This design was run with a modified .lib file in place of the original IHP SG13G2 PDK's. Gate delays, capacitances and power were changed (see the excerpt below), so these are not the results of the original IHP SG13G2. The PDK's .lef, .gds and wire RC files are unchanged.

## src/rtl/timer_defs.sv

```systemverilog
// Shared definitions for the timer register block: register addresses,
// TCR/TSR bit positions and the bus-responder state encoding.
package timer_defs;

    localparam logic [1:0] ADDR_TDR  = 2'd0;
    localparam logic [1:0] ADDR_TCR  = 2'd1;
    localparam logic [1:0] ADDR_TSR  = 2'd2;
    localparam logic [1:0] ADDR_TCNT = 2'd3;

    localparam int TCR_LOAD   = 7;
    localparam int TCR_DN     = 5;
    localparam int TCR_EN     = 4;
    localparam int TCR_CKS_HI = 1;
    localparam int TCR_CKS_LO = 0;

    localparam int TSR_OVF = 0;
    localparam int TSR_UDF = 1;

    typedef enum logic [1:0] {
        ST_IDLE = 2'd0,
        ST_WAIT = 2'd1,
        ST_DONE = 2'd2
    } apb_state_t;

endpackage

```

## src/rtl/apb_slave_fsm.sv

```systemverilog
// APB transfer sequencer: counts wait states, captures the request at the
// start of the access phase and flags the single completion (DONE) cycle.
module apb_slave_fsm
    import timer_defs::*;
#(
    parameter int ADDR_W  = 8,
    parameter int DATA_W  = 8,
    parameter int WAIT_ST = 1
) (
    input  logic              clk,
    input  logic              rst,
    input  logic              i_psel,
    input  logic              i_penable,
    input  logic              i_pwrite,
    input  logic [ADDR_W-1:0] i_paddr,
    input  logic [DATA_W-1:0] i_pwdata,
    output logic              o_done,
    output logic              o_enter_done,
    output logic              o_write,
    output logic [ADDR_W-1:0] o_addr,
    output logic [DATA_W-1:0] o_wdata
);

    localparam logic [1:0] WAIT_INIT = 2'(WAIT_ST);

    apb_state_t        r_state, w_next;
    logic [1:0]        r_cnt, w_cnt_next;
    logic              w_access, w_capture;
    logic [ADDR_W-1:0] r_addr;
    logic [DATA_W-1:0] r_wdata;
    logic              r_write;

    assign w_access = i_psel & i_penable;

    // With zero wait states the access goes straight to DONE so pready
    // follows penable by exactly one cycle.
    always_comb begin
        w_next     = r_state;
        w_cnt_next = r_cnt;
        w_capture  = 1'b0;
        case (r_state)
            ST_IDLE: begin
                if (w_access) begin
                    w_capture  = 1'b1;
                    w_cnt_next = WAIT_INIT;
                    w_next     = (WAIT_INIT == 2'd0) ? ST_DONE : ST_WAIT;
                end
            end
            ST_WAIT: begin
                if (!w_access) begin
                    w_next = ST_IDLE;
                end else begin
                    w_cnt_next = r_cnt - 2'd1;
                    if (r_cnt <= 2'd1) w_next = ST_DONE;
                end
            end
            ST_DONE: w_next = ST_IDLE;
            default: w_next = ST_IDLE;
        endcase
    end

    always_ff @(posedge clk or posedge rst) begin
        if (rst) begin
            r_state <= ST_IDLE;
            r_cnt   <= 2'd0;
            r_addr  <= '0;
            r_wdata <= '0;
            r_write <= 1'b0;
        end else begin
            r_state <= w_next;
            r_cnt   <= w_cnt_next;
            if (w_capture) begin
                r_addr  <= i_paddr;
                r_wdata <= i_pwdata;
                r_write <= i_pwrite;
            end
        end
    end

    // In IDLE the live bus request is forwarded so the read mux is valid on
    // the same edge that captures it (zero-wait-state case).
    assign o_done       = (r_state == ST_DONE);
    assign o_enter_done = (w_next == ST_DONE);
    assign o_addr       = (r_state == ST_IDLE) ? i_paddr  : r_addr;
    assign o_write      = (r_state == ST_IDLE) ? i_pwrite : r_write;
    assign o_wdata      = r_wdata;

endmodule

```

## src/rtl/timer_apb_regs.sv

```systemverilog
// Timer register block: TDR/TCR/TSR behind an APB responder, driving the
// counter core controls and latching its overflow/underflow events.
module timer_apb_regs
    import timer_defs::*;
#(
    parameter int ADDR_W  = 8,
    parameter int DATA_W  = 8,
    parameter int WAIT_ST = 1
) (
    input  logic              clk,
    input  logic              rst,
    input  logic              psel,
    input  logic              penable,
    input  logic              pwrite,
    input  logic [ADDR_W-1:0] paddr,
    input  logic [DATA_W-1:0] pwdata,
    output logic [DATA_W-1:0] prdata,
    output logic              pready,
    output logic              pslverr,
    output logic [DATA_W-1:0] tdr_o,
    output logic              load_o,
    output logic              en_o,
    output logic              dn_o,
    output logic [1:0]        cks_o,
    input  logic [DATA_W-1:0] cnt_i,
    input  logic              ovf_set_i,
    input  logic              udf_set_i
);

    logic              w_done, w_enter_done, w_write;
    logic [ADDR_W-1:0] w_addr;
    logic [DATA_W-1:0] w_wdata;

    apb_slave_fsm #(
        .ADDR_W (ADDR_W),
        .DATA_W (DATA_W),
        .WAIT_ST(WAIT_ST)
    ) u_fsm (
        .clk         (clk),
        .rst         (rst),
        .i_psel      (psel),
        .i_penable   (penable),
        .i_pwrite    (pwrite),
        .i_paddr     (paddr),
        .i_pwdata    (pwdata),
        .o_done      (w_done),
        .o_enter_done(w_enter_done),
        .o_write     (w_write),
        .o_addr      (w_addr),
        .o_wdata     (w_wdata)
    );

    logic [DATA_W-1:0] r_tdr, r_rdata, w_rmux;
    logic              r_dn, r_en, r_ovf, r_udf, r_load, r_err;
    logic [1:0]        r_cks;
    logic              w_upper_bad, w_err, w_commit;
    logic              w_wr_tdr, w_wr_tcr, w_wr_tsr;

    assign w_upper_bad = |w_addr[ADDR_W-1:2];
    assign w_err       = w_upper_bad | (w_write & (w_addr[1:0] == ADDR_TCNT));

    always_comb begin
        w_rmux = '0;
        if (!w_err) begin
            case (w_addr[1:0])
                ADDR_TDR: w_rmux = r_tdr;
                ADDR_TCR: begin
                    w_rmux[TCR_DN]                = r_dn;
                    w_rmux[TCR_EN]                = r_en;
                    w_rmux[TCR_CKS_HI:TCR_CKS_LO] = r_cks;
                end
                ADDR_TSR: begin
                    w_rmux[TSR_OVF] = r_ovf;
                    w_rmux[TSR_UDF] = r_udf;
                end
                ADDR_TCNT: w_rmux = cnt_i;
                default:   w_rmux = '0;
            endcase
        end
    end

    // Writes land on the edge that closes the DONE cycle; errored writes drop.
    assign w_commit = w_done & w_write & ~r_err;
    assign w_wr_tdr = w_commit & (w_addr[1:0] == ADDR_TDR);
    assign w_wr_tcr = w_commit & (w_addr[1:0] == ADDR_TCR);
    assign w_wr_tsr = w_commit & (w_addr[1:0] == ADDR_TSR);

    always_ff @(posedge clk or posedge rst) begin
        if (rst) begin
            r_rdata <= '0;
            r_err   <= 1'b0;
            r_tdr   <= '0;
            r_dn    <= 1'b0;
            r_en    <= 1'b0;
            r_cks   <= 2'd0;
            r_ovf   <= 1'b0;
            r_udf   <= 1'b0;
            r_load  <= 1'b0;
        end else begin
            if (w_enter_done) begin
                r_rdata <= w_rmux;
                r_err   <= w_err;
            end
            if (w_wr_tdr) r_tdr <= w_wdata;
            if (w_wr_tcr) begin
                r_dn  <= w_wdata[TCR_DN];
                r_en  <= w_wdata[TCR_EN];
                r_cks <= w_wdata[TCR_CKS_HI:TCR_CKS_LO];
            end
            r_load <= w_wr_tcr & w_wdata[TCR_LOAD];
            // A hardware event in the same cycle as a W1C wins.
            r_ovf <= ovf_set_i | (r_ovf & ~(w_wr_tsr & w_wdata[TSR_OVF]));
            r_udf <= udf_set_i | (r_udf & ~(w_wr_tsr & w_wdata[TSR_UDF]));
        end
    end

    assign pready  = w_done;
    assign prdata  = w_done ? r_rdata : '0;
    assign pslverr = w_done & r_err;
    assign tdr_o   = r_tdr;
    assign load_o  = r_load;
    assign en_o    = r_en;
    assign dn_o    = r_dn;
    assign cks_o   = r_cks;

endmodule
```

## config.mk

```make
export PLATFORM = ihp-sg13g2
export DESIGN_NAME = timer_apb_regs
export DESIGN_NICKNAME = d
export VERILOG_FILES = /design/src/rtl/timer_defs.sv /design/src/rtl/apb_slave_fsm.sv /design/src/rtl/timer_apb_regs.sv
export SDC_FILE = /design/constraint.sdc
export NUM_CORES = 1
export LEC_CHECK = 0
export BUFFER_PORTS_ARGS = -buffer_cell sg13g2_buf_2
export CORE_ASPECT_RATIO = 0.75
export CORE_MARGIN = 20
export CORE_UTILIZATION = 48
export DETAILED_ROUTE_END_ITERATION = 10
export LIB_FILES = /design/modified/sg13g2_stdcell_typ_1p20V_25C.lib
export PLACE_DENSITY = 0.81
export SLEW_MARGIN = 20
export SYNTH_ARGS = -nofsm -noshare
export SYNTH_HDL_FRONTEND = slang
export SYNTH_HIERARCHICAL = 1
export SYNTH_SLANG_ARGS = --single-unit
```

## constraint.sdc

```tcl
create_clock -name clk -period 1.75 [get_ports clk]
set_input_delay 0 -clock clk [delete_from_list [all_inputs] [get_ports clk]]
set_output_delay 0 -clock clk [all_outputs]
set_load 0.02 [all_outputs]
```

## ihp-sg13g2_excerpts/config.mk

```make
# Excerpt of ihp-sg13g2/config.mk
# A value set with ?= is a default, which the design's own settings replace.
export DONT_USE_CELLS += \
sg13g2_lgcp_1 \
sg13g2_sighold \
sg13g2_slgcp_1 \
sg13g2_dfrbp_2
export MIN_ROUTING_LAYER    ?= Metal2
export MAX_ROUTING_LAYER    ?= Metal5
```

## ihp-sg13g2_excerpts/tech.lef

```lef
# Excerpt of ihp-sg13g2/lef/sg13g2_tech.lef
LAYER Metal2
  TYPE ROUTING ;
  DIRECTION VERTICAL ;
  PITCH 0.48 ;
  WIDTH 0.20 ;
END Metal2
LAYER Metal3
  TYPE ROUTING ;
  DIRECTION HORIZONTAL ;
  PITCH 0.42 ;
  WIDTH 0.20 ;
END Metal3
LAYER Metal4
  TYPE ROUTING ;
  DIRECTION VERTICAL ;
  PITCH 0.48 ;
  WIDTH 0.20 ;
END Metal4
LAYER Metal5
  TYPE ROUTING ;
  DIRECTION HORIZONTAL ;
  PITCH 0.42 ;
  WIDTH 0.20 ;
END Metal5
# Excerpt of ihp-sg13g2/lef/sg13g2_stdcell.lef
SITE CoreSite
  CLASS CORE ;
  SIZE 0.48 BY 3.78 ;
END CoreSite
```

## ihp-sg13g2_excerpts/setRC.tcl

```tcl
# Excerpt of ihp-sg13g2/setRC.tcl
# Resistance in kohm and capacitance in pF, per um of wire. Final timing uses extracted values instead.
set_layer_rc -layer Metal2 -resistance 2.53519E-03 -capacitance 1.69121E-04
set_layer_rc -layer Metal3 -resistance 1.54329E-03 -capacitance 1.82832E-04
set_layer_rc -layer Metal4 -resistance 6.31424E-04 -capacitance 1.66454E-04
set_layer_rc -layer Metal5 -resistance 6.84051E-04 -capacitance 8.57431E-05
set_wire_rc -signal -resistance 2.07259E-03 -capacitance 1.73072E-04
set_wire_rc -clock -resistance 2.48603E-03 -capacitance 1.44812E-04
```

## ihp-sg13g2_excerpts/modified/cells.lib

```liberty
/* modified .lib (not the original values) */
/* Excerpt of the modified library that the flow read. It holds, for a selection of cell families,
   the type with the most total area after synthesis of run 1. Some cells of the worst setup path
   after layout of run 1 are included. Some of that path's arcs have their delay table, with only
   the index points near the path's slews and loads. Of an arc's conditions, only those that set its
   delay on the path are kept. The other tables are samples, cut to their first index points.
   Everything else is left out. */
/* /design/modified/sg13g2_stdcell_typ_1p20V_25C.lib (modified) */
library (sg13g2_stdcell_typ_1p20V_25C) {
  delay_model : table_lookup;
  capacitive_load_unit (1,pf);
  leakage_power_unit : "1pW";
  time_unit : "1ns";
  voltage_unit : "1V";
  nom_voltage : 1.2;
  power_lut_template (POWER_7x7ds1) {
    variable_1 : input_transition_time;
    variable_2 : total_output_net_capacitance;
  }
  lu_table_template (TIMING_DELAY_7x7ds1) {
    variable_1 : input_net_transition;
    variable_2 : total_output_net_capacitance;
  }
  power_lut_template (passive_POWER_7x1ds1) {
    variable_1 : input_transition_time;
  }
  cell (sg13g2_a22oi_1) {
    area : 10.8486;
    cell_leakage_power : 236.071;
    pin (Y) {
      direction : "output";
      function : "!((A1*A2)+(B1*B2))";
      timing () {
        related_pin : "A1";
        timing_sense : negative_unate;
        timing_type : combinational;
        cell_rise (TIMING_DELAY_7x7ds1) {
          index_1 ("0.0186, 0.0966");
          index_2 ("0.001, 0.0234, 0.039");
          values ( \
            "0.0827352, 0.283892, 0.421884", \
            "0.125503, 0.33485, 0.473413" \
          );
        }
      }
    }
    pin (A1) {
      direction : "input";
      capacitance : 0.00220356;
    }
    pin (A2) {
      direction : "input";
      capacitance : 0.00219794;
    }
    pin (B1) {
      direction : "input";
      capacitance : 0.00215689;
    }
    pin (B2) {
      direction : "input";
      capacitance : 0.00214093;
    }
  }
  cell (sg13g2_and2_1) {
    area : 9.072;
    cell_leakage_power : 200.911;
    pin (X) {
      direction : "output";
      function : "(A*B)";
      timing () {
        related_pin : "A";
        timing_sense : positive_unate;
        timing_type : combinational;
        cell_rise (TIMING_DELAY_7x7ds1) {
          index_1 ("0.0186, 0.0966");
          index_2 ("0.001, 0.0234");
          values ( \
            "0.0921535, 0.187764", \
            "0.136897, 0.233861" \
          );
        }
      }
      internal_power () {
        related_pin : "B";
        rise_power (POWER_7x7ds1) {
          index_1 ("0.0186, 0.0966");
          index_2 ("0.001, 0.0234");
          values ( \
            "0.00913822, 0.00960888", \
            "0.00884992, 0.00927124" \
          );
        }
      }
    }
    pin (A) {
      direction : "input";
      capacitance : 0.00233916;
    }
    pin (B) {
      direction : "input";
      capacitance : 0.00233323;
    }
  }
  cell (sg13g2_buf_8) {
    area : 23.5872;
    cell_leakage_power : 928.205;
    pin (X) {
      direction : "output";
      function : "A";
      timing () {
        related_pin : "A";
        timing_sense : positive_unate;
        timing_type : combinational;
        cell_rise (TIMING_DELAY_7x7ds1) {
          index_1 ("0.0186, 0.0966, 0.174");
          index_2 ("0.001, 0.1872");
          values ( \
            "0.0893926, 0.205938", \
            "0.149886, 0.268312", \
            "0.189242, 0.31081" \
          );
        }
      }
    }
    pin (A) {
      direction : "input";
      capacitance : 0.00830881;
    }
  }
  cell (sg13g2_dfrbpq_1) {
    area : 48.9888;
    cell_leakage_power : 663.671;
    pin (Q) {
      direction : "output";
      function : "IQ";
    }
    pin (CLK) {
      direction : "input";
      capacitance : 0.00232653;
      internal_power () {
        rise_power (passive_POWER_7x1ds1) {
          index_1 ("0.0186, 0.0966, 0.174");
          values ( \
            "0.0121515, 0.0117266, 0.0117556" \
          );
        }
      }
    }
    pin (D) {
      direction : "input";
      capacitance : 0.00119248;
    }
    pin (RESET_B) {
      direction : "input";
      capacitance : 0.00427279;
    }
    ff (IQ,IQN) {
      clear : "RESET_B'";
      clocked_on : "CLK";
      next_state : "D";
    }
  }
  cell (sg13g2_dfrbpq_2) {
    area : 50.8032;
    pin (Q) {
      direction : "output";
      function : "IQ";
      timing () {
        related_pin : "CLK";
        timing_sense : non_unate;
        timing_type : rising_edge;
        cell_fall (TIMING_DELAY_7x7ds1) {
          index_1 ("0.0186, 0.0966");
          index_2 ("0.001, 0.0468");
          values ( \
            "0.288557, 0.396462", \
            "0.353565, 0.461346" \
          );
        }
      }
    }
    pin (CLK) {
      direction : "input";
      capacitance : 0.00233441;
    }
    pin (D) {
      direction : "input";
      capacitance : 0.00119556;
    }
    pin (RESET_B) {
      direction : "input";
      capacitance : 0.0043098;
    }
    ff (IQ,IQN) {
      clear : "RESET_B'";
      clocked_on : "CLK";
      next_state : "D";
    }
  }
  cell (sg13g2_inv_1) {
    area : 5.4432;
    cell_leakage_power : 63.6332;
    pin (Y) {
      direction : "output";
      function : "!(A)";
      timing () {
        related_pin : "A";
        timing_sense : negative_unate;
        timing_type : combinational;
        cell_rise (TIMING_DELAY_7x7ds1) {
          index_1 ("0.0186, 0.0966, 0.174");
          index_2 ("0.001, 0.0234, 0.039");
          values ( \
            "0.0289962, 0.119705, 0.180673", \
            "0.0561651, 0.179604, 0.243002", \
            "0.0697376, 0.227052, 0.297844" \
          );
        }
      }
    }
    pin (A) {
      direction : "input";
      capacitance : 0.00212191;
    }
  }
  cell (sg13g2_mux2_1) {
    area : 18.144;
    cell_leakage_power : 251.266;
    pin (X) {
      direction : "output";
      function : "(!S*A0)+(S*A1)";
      timing () {
        related_pin : "S";
        timing_sense : negative_unate;
        timing_type : combinational;
        when : "(A0 * !A1)";
        cell_fall (TIMING_DELAY_7x7ds1) {
          index_1 ("0.174, 0.3294");
          index_2 ("0.001, 0.0234");
          values ( \
            "0.315024, 0.422419", \
            "0.364765, 0.472314" \
          );
        }
      }
      internal_power () {
        related_pin : "S";
        rise_power (POWER_7x7ds1) {
          index_1 ("0.0186, 0.0966");
          index_2 ("0.001, 0.0234, 0.039");
          values ( \
            "0.00689835, 0.0071876, 0.0072085", \
            "0.00682893, 0.00710351, 0.0071479" \
          );
        }
      }
    }
    pin (A0) {
      direction : "input";
      capacitance : 0.00272494;
    }
    pin (A1) {
      direction : "input";
      capacitance : 0.00282692;
    }
    pin (S) {
      direction : "input";
      capacitance : 0.0049493;
    }
  }
  cell (sg13g2_mux2_2) {
    area : 19.9584;
    pin (X) {
      direction : "output";
      function : "(!S*A0)+(S*A1)";
      timing () {
        related_pin : "S";
        timing_sense : positive_unate;
        timing_type : combinational;
        when : "(!A0 * A1)";
        cell_rise (TIMING_DELAY_7x7ds1) {
          index_1 ("0.0186, 0.0966, 0.174");
          index_2 ("0.001, 0.0468, 0.078");
          values ( \
            "0.151135, 0.277736, 0.349588", \
            "0.207057, 0.334602, 0.406473", \
            "0.248989, 0.378911, 0.451032" \
          );
        }
      }
    }
    pin (A0) {
      direction : "input";
      capacitance : 0.00271664;
    }
    pin (A1) {
      direction : "input";
      capacitance : 0.00281776;
    }
    pin (S) {
      direction : "input";
      capacitance : 0.00494134;
    }
  }
  cell (sg13g2_nand2b_1) {
    area : 9.072;
    cell_leakage_power : 155.628;
    pin (Y) {
      direction : "output";
      function : "!(!A_N*B)";
    }
    pin (A_N) {
      direction : "input";
      capacitance : 0.0019507;
    }
    pin (B) {
      direction : "input";
      capacitance : 0.00263207;
    }
  }
  cell (sg13g2_nand3b_1) {
    area : 12.7008;
    pin (Y) {
      direction : "output";
      function : "!(!A_N*B*C)";
      timing () {
        related_pin : "B";
        timing_sense : negative_unate;
        timing_type : combinational;
        cell_fall (TIMING_DELAY_7x7ds1) {
          index_1 ("0.0186, 0.0966");
          index_2 ("0.001, 0.0234, 0.039");
          values ( \
            "0.0747879, 0.255919, 0.380041", \
            "0.107767, 0.300499, 0.425237" \
          );
        }
      }
    }
    pin (A_N) {
      direction : "input";
      capacitance : 0.00193363;
    }
    pin (B) {
      direction : "input";
      capacitance : 0.00258659;
    }
    pin (C) {
      direction : "input";
      capacitance : 0.00260116;
    }
  }
  cell (sg13g2_nor2_2) {
    area : 10.8864;
    pin (Y) {
      direction : "output";
      function : "!(A+B)";
      timing () {
        related_pin : "A";
        timing_sense : negative_unate;
        timing_type : combinational;
        cell_rise (TIMING_DELAY_7x7ds1) {
          index_1 ("0.0186, 0.0966");
          index_2 ("0.0234, 0.039, 0.0648");
          values ( \
            "0.116823, 0.166716, 0.248865", \
            "0.150588, 0.201356, 0.283971" \
          );
        }
      }
    }
    pin (A) {
      direction : "input";
      capacitance : 0.00435249;
    }
    pin (B) {
      direction : "input";
      capacitance : 0.00420324;
    }
  }
  cell (sg13g2_nor2b_1) {
    area : 9.072;
    cell_leakage_power : 196.69;
    pin (Y) {
      direction : "output";
      function : "!(A+!B_N)";
    }
    pin (A) {
      direction : "input";
      capacitance : 0.00219261;
    }
    pin (B_N) {
      direction : "input";
      capacitance : 0.00169945;
    }
  }
  cell (sg13g2_nor3_2) {
    area : 16.3296;
    pin (Y) {
      direction : "output";
      function : "!(A+B+C)";
      timing () {
        related_pin : "A";
        timing_sense : negative_unate;
        timing_type : combinational;
        cell_rise (TIMING_DELAY_7x7ds1) {
          index_1 ("0.174, 0.3294, 0.6408");
          index_2 ("0.001, 0.0468");
          values ( \
            "0.120753, 0.355969", \
            "0.141386, 0.399083", \
            "0.164038, 0.470989" \
          );
        }
      }
    }
    pin (A) {
      direction : "input";
      capacitance : 0.00431977;
    }
    pin (B) {
      direction : "input";
      capacitance : 0.00431385;
    }
    pin (C) {
      direction : "input";
      capacitance : 0.00417889;
    }
  }
  cell (sg13g2_o21ai_1) {
    area : 9.072;
    cell_leakage_power : 110.177;
    pin (Y) {
      direction : "output";
      function : "!((A1+A2)*B1)";
      timing () {
        related_pin : "A1";
        timing_sense : negative_unate;
        timing_type : combinational;
        cell_rise (TIMING_DELAY_7x7ds1) {
          index_1 ("0.0186, 0.0966");
          index_2 ("0.001, 0.0234");
          values ( \
            "0.115636, 0.386875", \
            "0.164953, 0.442935" \
          );
        }
      }
    }
    pin (A1) {
      direction : "input";
      capacitance : 0.00262981;
    }
    pin (A2) {
      direction : "input";
      capacitance : 0.00260567;
    }
    pin (B1) {
      direction : "input";
      capacitance : 0.00250351;
    }
  }
  cell (sg13g2_or3_2) {
    area : 14.5152;
    cell_leakage_power : 226.612;
    pin (X) {
      direction : "output";
      function : "(A+B+C)";
      timing () {
        related_pin : "A";
        timing_sense : positive_unate;
        timing_type : combinational;
        cell_rise (TIMING_DELAY_7x7ds1) {
          index_1 ("0.0186, 0.0966, 0.174");
          index_2 ("0.001, 0.0468");
          values ( \
            "0.0968093, 0.192564", \
            "0.153719, 0.250392", \
            "0.194492, 0.293801" \
          );
        }
      }
    }
    pin (A) {
      direction : "input";
      capacitance : 0.00235298;
    }
    pin (B) {
      direction : "input";
      capacitance : 0.0022946;
    }
    pin (C) {
      direction : "input";
      capacitance : 0.00218101;
    }
  }
}
```

(results with the modified .lib)
The excerpt's cells in the synthesized netlist of run 1
instances and area
  cell              number  area of all instances (um^2)
  dfrbpq_1          45      2204.5
  mux2_1            25      453.6
  mux2_2            16      319.3
  and2_1            12      108.9
  nand2b_1          11      99.8
  buf_8             4       94.3
  o21ai_1           8       72.6
  a22oi_1           6       65.1
  inv_1             7       38.1
  or3_2             2       29.0
  nor2b_1           3       27.2
  nand3b_1          2       25.4
  nor2_2            2       21.8
  nor3_2            1       16.3
  other types (13)  19      292.1
  total             163     3868.1

Slew, load and delay along the final worst setup path of run 1
With extracted wires. A load is pins plus wire; the timer also models wire resistance, so a delay can differ from the table's value at that load.

launch
  path kind = reg-to-reg
  launch clock arrival = 0.3986 ns

arc by arc
  cell      pins      edge in and out  wire delay to the input (ns)  input slew (ns)  output load (pF)  arc delay (ns)  arrival at the output (ns)
  dfrbpq_2  CLK -> Q  rise -> fall     0.0000                        0.0720           0.0096            0.3534          0.7520
  nor2_2    A -> Y    fall -> rise     0.0001                        0.0495           0.0302            0.1519          0.9040
  buf_8     A -> X    rise -> rise     0.0005                        0.1531           0.0285            0.1964          1.1009
  mux2_2    S -> X    rise -> rise     0.0001                        0.0530           0.0099            0.2005          1.3015
  nand3b_1  B -> Y    rise -> fall     0.0001                        0.0686           0.0177            0.2366          1.5381
  nor3_2    A -> Y    fall -> rise     0.0001                        0.2267           0.0348            0.3067          1.8450
  mux2_1    S -> X    rise -> fall     0.0006                        0.2788           0.0037            0.3617          2.2072

at the end point
  arrival time = 2.2073 ns
  data required time = 1.9472 ns
  setup slack = -0.2601 ns

(results with the modified .lib)
==> flow_summary.yaml, run 1 <==
run_status:
  status: "finished, violations left"
  violations: "setup timing"
yosys:
  synth_cells: 163
  ys_top_cells_by_count: "45 x dfrbpq_1, 25 x mux2_1, 16 x mux2_2"
  synth.yosys.seq_area_share: 0.570
  synth_area_mm2: 0.00387
  synth.area.top_cells: "dfrbpq_1 57%, mux2_1 12%, mux2_2 8.3%"
  yosysTopAreaCell: "dfrbpq_1"
  synth_seq_cells: 45
  yosysTopAreaCellShare: 0.570
  synth.distinct_cells: 27
  synth_fp_nets: 194
  yosysWarnings: 4
  synthMostInstantiatedCell: "dfrbpq_1"
  syn_avg_cell_area_um2: 23.7
  synth_top_flop_cell: "dfrbpq_1"
sta:
  worst_slew_pin_slew_ns: 0.384
  drv_fanout: 0
  finalCritPeriodShare: 1.15
  period_minus_slack_ns: 2.01
  fin_tns_setup_ns: -4.74
  clock_skew_ns: 0.0101
  hold_violations: 0
  rsz0062_at_grt: "true"
  max_slew_margin: 0.847
  worst_slack_ns: -0.260
  fmaxAchievable_mhz: 497
  maxSlewViolCount: 0
  setup_viol: 24
worst_setup_path:
  cp.arrival_ns: 2.21
  start_kind: "flip-flop"
  r2r_start: "u_fsm/r_state[1]"
  criticalPathCategory: "flip-flop to flip-flop"
  cpPeakStageDelay_ns: 0.36
  path_delay_family: "simple AND/OR/NAND/NOR gates"
  crit_start: "u_fsm/r_state[1]"
  critPathSlowestCell: "mux2_1"
  crit_required_ns: 1.95
  cp_num_buf_inv: 1
  cp_max_fo: 5
  crit_path_end_kind: "flip-flop"
  crit_chain: "nor2_2 > buf_8 > mux2_2 > nand3b_1 > nor3_2 > mux2_1"
clock_tree:
  htreeDepth: 3
  cts_inserted_buffers: 9
  clk_pin_slew_ns: 0.07
  cts.sinks: 45
  clk_latency_ns: 0.40
  clockBufferDepth: 2
  clk_root_buffer_cell: "buf_4"
  tritoncts: "built"
pwr:
  leakage_nw: 216
  switching_share: 0.152
  p_seq_frac: 0.711
  power_frac_comb: 0.112
  powerDensity_mw_per_mm2: 467
  p_clk_frac: 0.178
  p_switching_uw: 360
  ir_worst_vdd_uv: 7780
  p_total_mw: 2.38
  p_int_mw: 2.02
drt:
  drt_wl_total_mm: 7.57
  detail_route.vias_per_cell: 5.69
  dr.pass1.iters: 4
  drt_iter0_drc: 65
  metal3_length_mm: 3.31
  vias: 1565
  remaining_drc_errors: 0
  post_drt_wl_per_cell_um: 27.5
  drtAntennaViolNets: 0
  wl_metal4_um: 200
  drt-metal2-wl_mm: 4.05
floorplan:
  die-height_um: 118
  coreArea_mm2: 0.00741
  fp.dieArea_mm2: 0.0169
  io_pins: 54
  die-width_um: 144
  taps: 0
  rows: 19
  start_util: 0.522
final_layout:
  syn2layout_area_growth_pct: 31.8
  fin_cells: 275
  fin_util: 0.688
  drive_above_1_share: 0.378
  n_antenna_cell: 0
  nets: 301
placed_design:
  dp_hpwl_mm: 5.51
  place_congestion: 0.544
  placed_cells: 235
  port_buffers: 53
job:
  maxCapViolations: 0
global_route:
  antenna_found_initial: 0
  grt_max_degree: 9
  grt_pass1_wl_mm: 11.4
  grt_pass1_vias: 1732
  grt-ovfl-total: 0
  grtUsageTotal: 0.0634
worst_hold_path:
  holdCritStartpoint: "cnt_i[2]"
  hold_class: "primary input to flip-flop"
[final timing paths]
check | endpoint | slack [ns] | cells past startpoint
max | en_o | -0.26 | 6
min | r_rdata[2] | 0.01 | 3
max reg2reg | en_o | -0.26 | 6
min reg2reg | load_o | 0.52 | 1
max in group asynchronous | u_fsm/r_addr[1] | 0.73 | 5
min in group asynchronous | r_rdata[0] | 0.02 | 2
[sequential cells by signal, summed over array words and instances, names as in the netlist]
| register | flops |
|---|---|
| r_udf | 1 |
| u_fsm/o_wdata | 8 |
| u_fsm/r_cnt | 2 |
| r_err | 1 |
| tdr_o | 8 |
| dn_o | 1 |
| u_fsm/r_addr | 8 |
| en_o | 1 |
| r_ovf | 1 |
| r_rdata | 8 |
| u_fsm/r_write | 1 |
| cks_o | 2 |
| load_o | 1 |
| u_fsm/r_state | 2 |
[stage by stage]
step | setup slack (ns) | hold slack, ns | cell area [µm²]
floorplan | -0.141 | 0.160 | 3880
global placement | -0.167 | 0.276 | 4450
finish | -0.260 | 0.0137 | 5100
global route | -0.406 | 0.00407 | 5100
detailed placement | -0.313 | 0.284 | 4460
CTS | -0.299 | 0.0142 | 5000
[timing repair]
item / CTS / global route
hold buffers: 20 / 0
cloned: 0 / 0
pin swaps: 5 / 7
setup buffers: 2 / 3
gates resized for setup: 6 / 8
setup endpoints to repair: 48 / 47
hold endpoints to repair: 20 / 0
[tightest hold or removal path, cell delays in order]
cell and delay (ns):
buf_2 0.10, a22oi_1 0.13, o21ai_1 0.12
[per-layer routing]
layer	share of wire	vias to the layer above	global-route usage
Metal3	0.44	28	0.0997
Metal4	0.026	0	0.00216
Metal5	0	-	0
Metal2	0.54	710	0.158
Metal1	-	827	-
[layout by cell type (no fill, tap or decap)]
master	n
nor2_1	2
mux4_1	2
nand2b_1	11
dfrbpq_2	2
or2_1	1
inv_1	11
buf_2	57
buf_4	9
mux2_1	25
and3_2	1
o21ai_1	8
and2_1	12
nor2b_2	2
nand4_1	1
nor2_2	2
buf_1	19
nand3_1	1
nand3b_1	2
nor3_2	2
a22oi_1	6
nor3_1	1
a21o_1	3
mux2_2	16
dfrbpq_1	43
or3_2	2
nand2_1	1
buf_8	11
dlygate4sd3_1	20
nor2b_1	2
[power groups by stage]
stage	clock [mW]	combinational, mW	sequential [mW]
floorplan	0	0.150	1.71
global placement	0	0.218	1.72
detailed placement	0	0.224	1.72
CTS	0.426	0.256	1.69
global route	0.473	0.289	1.70
finish	0.423	0.266	1.69
[final cells by class]
cell class,instances,area [µm²]
clock buffer,12,158
multi-input combinational,103,1460
clock inverter,4,21.8
fill,324,2310
inverter,7,38.1
timing repair buffer,104,1210
sequential,45,2210
[cells by family (layout without fill, tap and decap cells)]
kind of cell | Yosys count | after routing | share of synthesized area
AOI/OAI and AO/OA | 17 | 17 | 0.0454
buffers and inverters | 15 | 127 | 0.0558
DFF | 45 | 45 | 0.570
muxes | 43 | 43 | 0.220
and+or+nand+nor | 43 | 43 | 0.109
Note: power is estimated with default switching activity, not from simulation.
==> inputs of run 2 (changes only) <==
Settings changed: ABC_AREA set to 1, CORE_UTILIZATION 48 to 49.
(results with the modified .lib)
==> run 2 against run 1 <==
  * The run still ends with setup timing unresolved
  * Die area grew 3.4%
  * Clock skew grew 0.0060 ns
  * Combinational power shrank 11%
  * Via count grew 33%
  * Synthesized cell count grew 68%
  * Critical path depth grew 5
  * Global-route usage grew 0.30 points
  * Non-clock buffer count grew 11
  * Critical path type unchanged
  * Largest power group unchanged
==> flow_summary.yaml, run 2 <==
global_route:
  grt-ovfl-total: 0
  grtUsageTotal: 0.0664
  grt_pass1_vias: 2221
  grt_max_degree: 9
  antenna_found_initial: 0
  grt_pass1_wl_mm: 13.0
yosys:
  synth_cells: 274
  yosysTopAreaCellShare: 0.532
  synthMostInstantiatedCell: "nand2_1"
  synth_top_flop_cell: "dfrbpq_1"
  synth.distinct_cells: 17
  synth_seq_cells: 45
  synth_fp_nets: 305
  yosysTopAreaCell: "dfrbpq_1"
  synth_area_mm2: 0.00414
  ys_top_cells_by_count: "54 x nand2_1, 47 x nor2_1, 45 x dfrbpq_1"
  synth.yosys.seq_area_share: 0.532
  synth.area.top_cells: "dfrbpq_1 53%, nand2_1 9.5%, nor2_1 8.2%"
  syn_avg_cell_area_um2: 15.1
  yosysWarnings: 4
worst_setup_path:
  criticalPathCategory: "flip-flop to flip-flop"
  cpPeakStageDelay_ns: 0.37
  crit_chain: "nor2_2 > buf_8 > nor2_2 > a21oi_2 > inv_2 > nor3_2 > inv_2 > nor2b_2 > buf_2 > nor2_2 > a21oi_2"
  cp.arrival_ns: 1.97
  critPathSlowestCell: "dfrbpq_2"
  crit_path_end_kind: "flip-flop"
  path_delay_family: "buffers and inverters"
  cp_num_buf_inv: 4
  start_kind: "flip-flop"
  crit_required_ns: 1.92
  cp_max_fo: 7
  critPathMostFrequentCell: "nor2_2"
run_status:
  violations: "setup timing"
  status: "finished, violations left"
sta:
  worst_slack_ns: -0.0473
  maxSlewViolCount: 0
  fmaxAchievable_mhz: 556
  fin_tns_setup_ns: -0.360
  rsz0062_at_grt: "true"
  clock_skew_ns: 0.0161
  max_slew_margin: 0.858
  finalCritPeriodShare: 1.03
  setup_viol: 15
  worst_slew_pin_slew_ns: 0.356
  drv_fanout: 0
  period_minus_slack_ns: 1.80
  hold_violations: 0
final_layout:
  final_cell_mix: "65 x buf_2, 46 x nand2_1, 44 x dfrbpq_1"
  seqCellArea_mm2: 0.00221
  layout_commonest_cell: "buf_2"
  fin_util: 0.699
  drive_above_1_share: 0.371
  nets: 426
  multiInputGateArea_mm2: 0.00173
  n_antenna_cell: 0
  fin_area_mm2: 0.00558
  syn2layout_area_growth_pct: 34.7
  fillCellCount: 376
placed_design:
  pre_cts_ws_ns: -0.0877
  place_area_mm2: 0.00478
  dp_hpwl_mm: 6.25
  port_buffers: 53
  place_congestion: 0.504
clock_tree:
  htreeDepth: 3
  clk_latency_ns: 0.40
  cts_inserted_buffers: 9
  clk_root_buffer_cell: "buf_4"
  cts.sinks: 45
  tritoncts: "built"
  clockBufferDepth: 2
  clk_pin_slew_ns: 0.08
drt:
  dr.pass1.iters: 4
  drt_wl_total_mm: 8.41
  vias: 2075
  drtAntennaViolNets: 0
  drt_iter0_drc: 62
  remaining_drc_errors: 0
  post_drt_wl_per_cell_um: 21.2
  detail_route.vias_per_cell: 5.24
floorplan:
  taps: 0
  fp.dieArea_mm2: 0.0175
  io_pins: 54
  start_util: 0.519
  die-height_um: 120
  rows: 20
  coreArea_mm2: 0.00798
  die-width_um: 146
pwr:
  leakage_nw: 228
  powerDensity_mw_per_mm2: 405
  ir_worst_vdd_uv: 3140
  p_total_mw: 2.26
job:
  maxCapViolations: 0
worst_hold_path:
  hold_class: "primary input to flip-flop"
## run 2: changes by cell type after synthesis, sizes merged, moves of 4 or more
cell,previous run,this run
mux2,41,0
nand2b,11,3
a22oi,6,0
a21oi,0,39
nor3,3,7
nor2,4,56
nor2b,4,20
o21ai,8,0
and2,12,0
nand2,1,54
inv,7,42
## run 2: worst paths after layout
path	startpoint	to	slack [ns]	depth (start not counted)
setup reg to reg	u_fsm/r_state[0]	tdr_o[3]	-0.05	11
hold reg to reg	u_fsm/o_wdata[2]	u_fsm/o_wdata[2]	0.50	2
max in group asynchronous	rst	tdr_o[5]	1.02	4
hold / removal	psel	u_fsm/r_state[0]	0.03	5
setup / recovery	u_fsm/r_state[0]	tdr_o[3]	-0.05	11
min in group asynchronous	rst	u_fsm/o_wdata[2]	0.16	2
## run 2: what timing repair did
action,4_1_cts,5_1_grt
gates cloned,0,0
hold buffers,24,0
setup buffers,5,5
endpoints found under the setup margin,12,42
gates resized for setup,14,33
pin swaps,3,5
endpoints found under the hold margin,24,0
## run 2: per-layer routing
metal	routed length, µm	vias up	track usage
Metal5	0	-	0
Metal4	276	0	0.00135
Metal1	-	1119	-
Metal2	4440	915	0.165
Metal3	3700	41	0.107
## run 2: tightest hold or removal path, delay by kind of cell
kind / cells / cell delay (ns)
buf+inv: 2 / 0.18
simple gates: 3 / 0.20
## run 2: cells by family (layout without fill, tap and decap cells)
family                 Yosys count  count (layout)  synth area share
AO/OA/AOI/OAI                   39              39             0.106
buffers and inverters           47             169            0.0841
AND/OR/NAND/NOR                143             143             0.277
flip-flops                      45              45             0.532
## run 2: stage by stage
step / hold WS [ns] / instances
6_report: 0.0250 / 396
5_1_grt: 0.0512 / 396
4_1_cts: 0.00141 / 393
3_5_place_dp: 0.255 / 352
3_3_place_gp: 0.264 / 352
2_1_floorplan: 0.147 / 274
## run 2: power by group
part / internal, mW / switching, mW
registers: 1.59 / 0.0224
logic: 0.118 / 0.119
clock network: 0.204 / 0.206
total: 1.91 / 0.347
## run 2: layout make-up
type | instances | share of cell area
Timing Repair Buffer | 115 | 0.220
Clock buffer | 12 | 0.0283
Sequential cell | 45 | 0.395
Multi-Input combinational cell | 182 | 0.311
Inverter | 42 | 0.0449
==> inputs of run 3 (changes only) <==
Settings changed: PLACE_DENSITY 0.81 to 0.77, SETUP_SLACK_MARGIN set to 0.02, SLEW_MARGIN 20 to unset.
(results with the modified .lib)
==> run 3 against run 2 <==
  * The flow still finishes with violations (setup timing)
  * Sequential share of layout area shrank 0.14 points
  * Sequential power barely moved
  * Combinational power is 2% higher
  * Fmax fell by 6.5%
  * Clock power about the same
  * Highest routed layer unchanged
==> flow_summary.yaml, run 3 (synthesis results as in run 2) <==
sta:
  hold_violations: 0
  drv_fanout: 0
  worst_slew_pin_slew_ns: 0.338
  fmaxAchievable_mhz: 520
  clock_skew_ns: 0.0184
  max_slew_margin: 0.865
  maxSlewViolCount: 0
  worst_slack_ns: -0.173
  finalCritPeriodShare: 1.10
  rsz0062_at_grt: "true"
  setup_viol: 23
  period_minus_slack_ns: 1.92
final_layout:
  n_antenna_cell: 0
  layout_commonest_cell: "buf_2"
  syn2layout_area_growth_pct: 35.2
  final_cell_mix: "64 x buf_2, 52 x nand2_1, 44 x dfrbpq_1"
  drive_above_1_share: 0.333
  fin_util: 0.701
  fin_area_mm2: 0.00560
  nets: 433
  fin_cells: 403
clock_tree:
  clockBufferDepth: 2
  tritoncts: "built"
  cts_inserted_buffers: 9
  cts.sinks: 45
  clk_latency_ns: 0.41
  clk_root_buffer_cell: "buf_4"
  clk_pin_slew_ns: 0.08
  htreeDepth: 3
job:
  maxCapViolations: 0
global_route:
  antenna_found_initial: 0
  grt_pass1_wl_mm: 13.3
  grtUsageTotal: 0.0680
  grt_pass1_vias: 2246
  grt-ovfl-total: 0
  grt_max_degree: 9
worst_hold_path:
  hold_class: "primary input to flip-flop"
  hold_end: "u_fsm/r_cnt[0]"
  hold_depth: 5
  holdCritStartpoint: "penable"
drt:
  post_drt_wl_per_cell_um: 21.6
  vias: 2147
  dr.pass1.iters: 4
  detail_route.vias_per_cell: 5.33
  drt_iter0_drc: 71
  drtAntennaViolNets: 0
  remaining_drc_errors: 0
  drt_wl_total_mm: 8.70
worst_setup_path:
  crit_path_end_kind: "flip-flop"
  r2r_end: "tdr_o[3]"
  r2r_slack_ns: -0.17
  cp_max_fo: 7
  start_kind: "flip-flop"
  worst-r2r-cell-count: 9
  criticalPathCategory: "flip-flop to flip-flop"
  r2r_start: "u_fsm/r_state[0]"
  crit_required_ns: 1.93
  cp.arrival_ns: 2.11
placed_design:
  place_area_mm2: 0.00476
  placed_cells: 351
  place_congestion: 0.508
  pre_cts_ws_ns: -0.117
  port_buffers: 53
  dp_hpwl_mm: 6.04
floorplan:
  rows: 20
  die-width_um: 146
  taps: 0
  coreArea_mm2: 0.00798
  die-height_um: 120
  io_pins: 54
  fp.dieArea_mm2: 0.0175
  start_util: 0.519
pwr:
  p_total_mw: 2.27
  powerDensity_mw_per_mm2: 405
  leakage_nw: 226
  ir_worst_vdd_uv: 3310
run_status:
  status: "finished, violations left"
  violations: "setup timing"
-- run 3: how the worst max path moves through the flow --
stage               cells past startpoint  slack (ns)              from         end
finish                                  9       -0.17  u_fsm/r_state[0]    tdr_o[3]
global route                            9       -0.27  u_fsm/r_state[0]    cks_o[0]
CTS                                     9       -0.07  u_fsm/r_state[0]  r_rdata[3]
detailed placement                      9       -0.12  u_fsm/r_state[0]  r_rdata[3]
global placement                        9       -0.09  u_fsm/r_state[1]  r_rdata[3]
floorplan                               8        0.02  u_fsm/r_state[0]    tdr_o[7]
-- run 3: stage by stage --
| step | setup TNS [ns] | hold WS (ns) |
|---|---|---|
| global placement | -0.173 | 0.253 |
| finish | -2.74 | 0.0172 |
| global route | -4.69 | 0.0240 |
| floorplan | 0 | 0.147 |
| CTS | -0.739 | 0.0126 |
| detailed placement | -0.851 | 0.255 |
-- run 3: power breakdown --
part           switching, mW  internal, mW
combinational          0.117         0.123
clock                  0.209         0.204
sequential            0.0253          1.59
-- run 3: what timing repair did --
item | CTS | global route
pin swaps | 6 | 5
setup endpoints to repair | 19 | 34
gates resized for setup | 22 | 16
endpoints found under the hold margin | 24 | 0
setup buffers | 13 | 5
hold buffers | 25 | 0
-- run 3: layout make-up --
| cell class | instances | area [µm²] |
|---|---|---|
| fillers | 379 | 2380 |
| flip-flops and latches | 45 | 2210 |
| clock buffers | 12 | 158 |
| repair buffers | 122 | 1300 |
| multi-input cells | 182 | 1680 |
| inverters | 42 | 249 |
-- run 3: metal layers --
metal | global-route usage | up-vias | wire length [µm]
Metal1 | - | 1137 | -
Metal3 | 0.110 | 50 | 3880
Metal5 | 0 | - | 0
Metal2 | 0.170 | 960 | 4520
Metal4 | 0.000813 | 0 | 296
-- run 3: critical path, cell delays in order (launching register included) --
cell	delay (ns)
dfrbpq_2	0.37
nor2_2	0.18
buf_8	0.20
a21oi_2	0.14
buf_1	0.17
nor2_2	0.08
nor2b_2	0.22
buf_8	0.20
nor2_2	0.04
a21oi_2	0.09
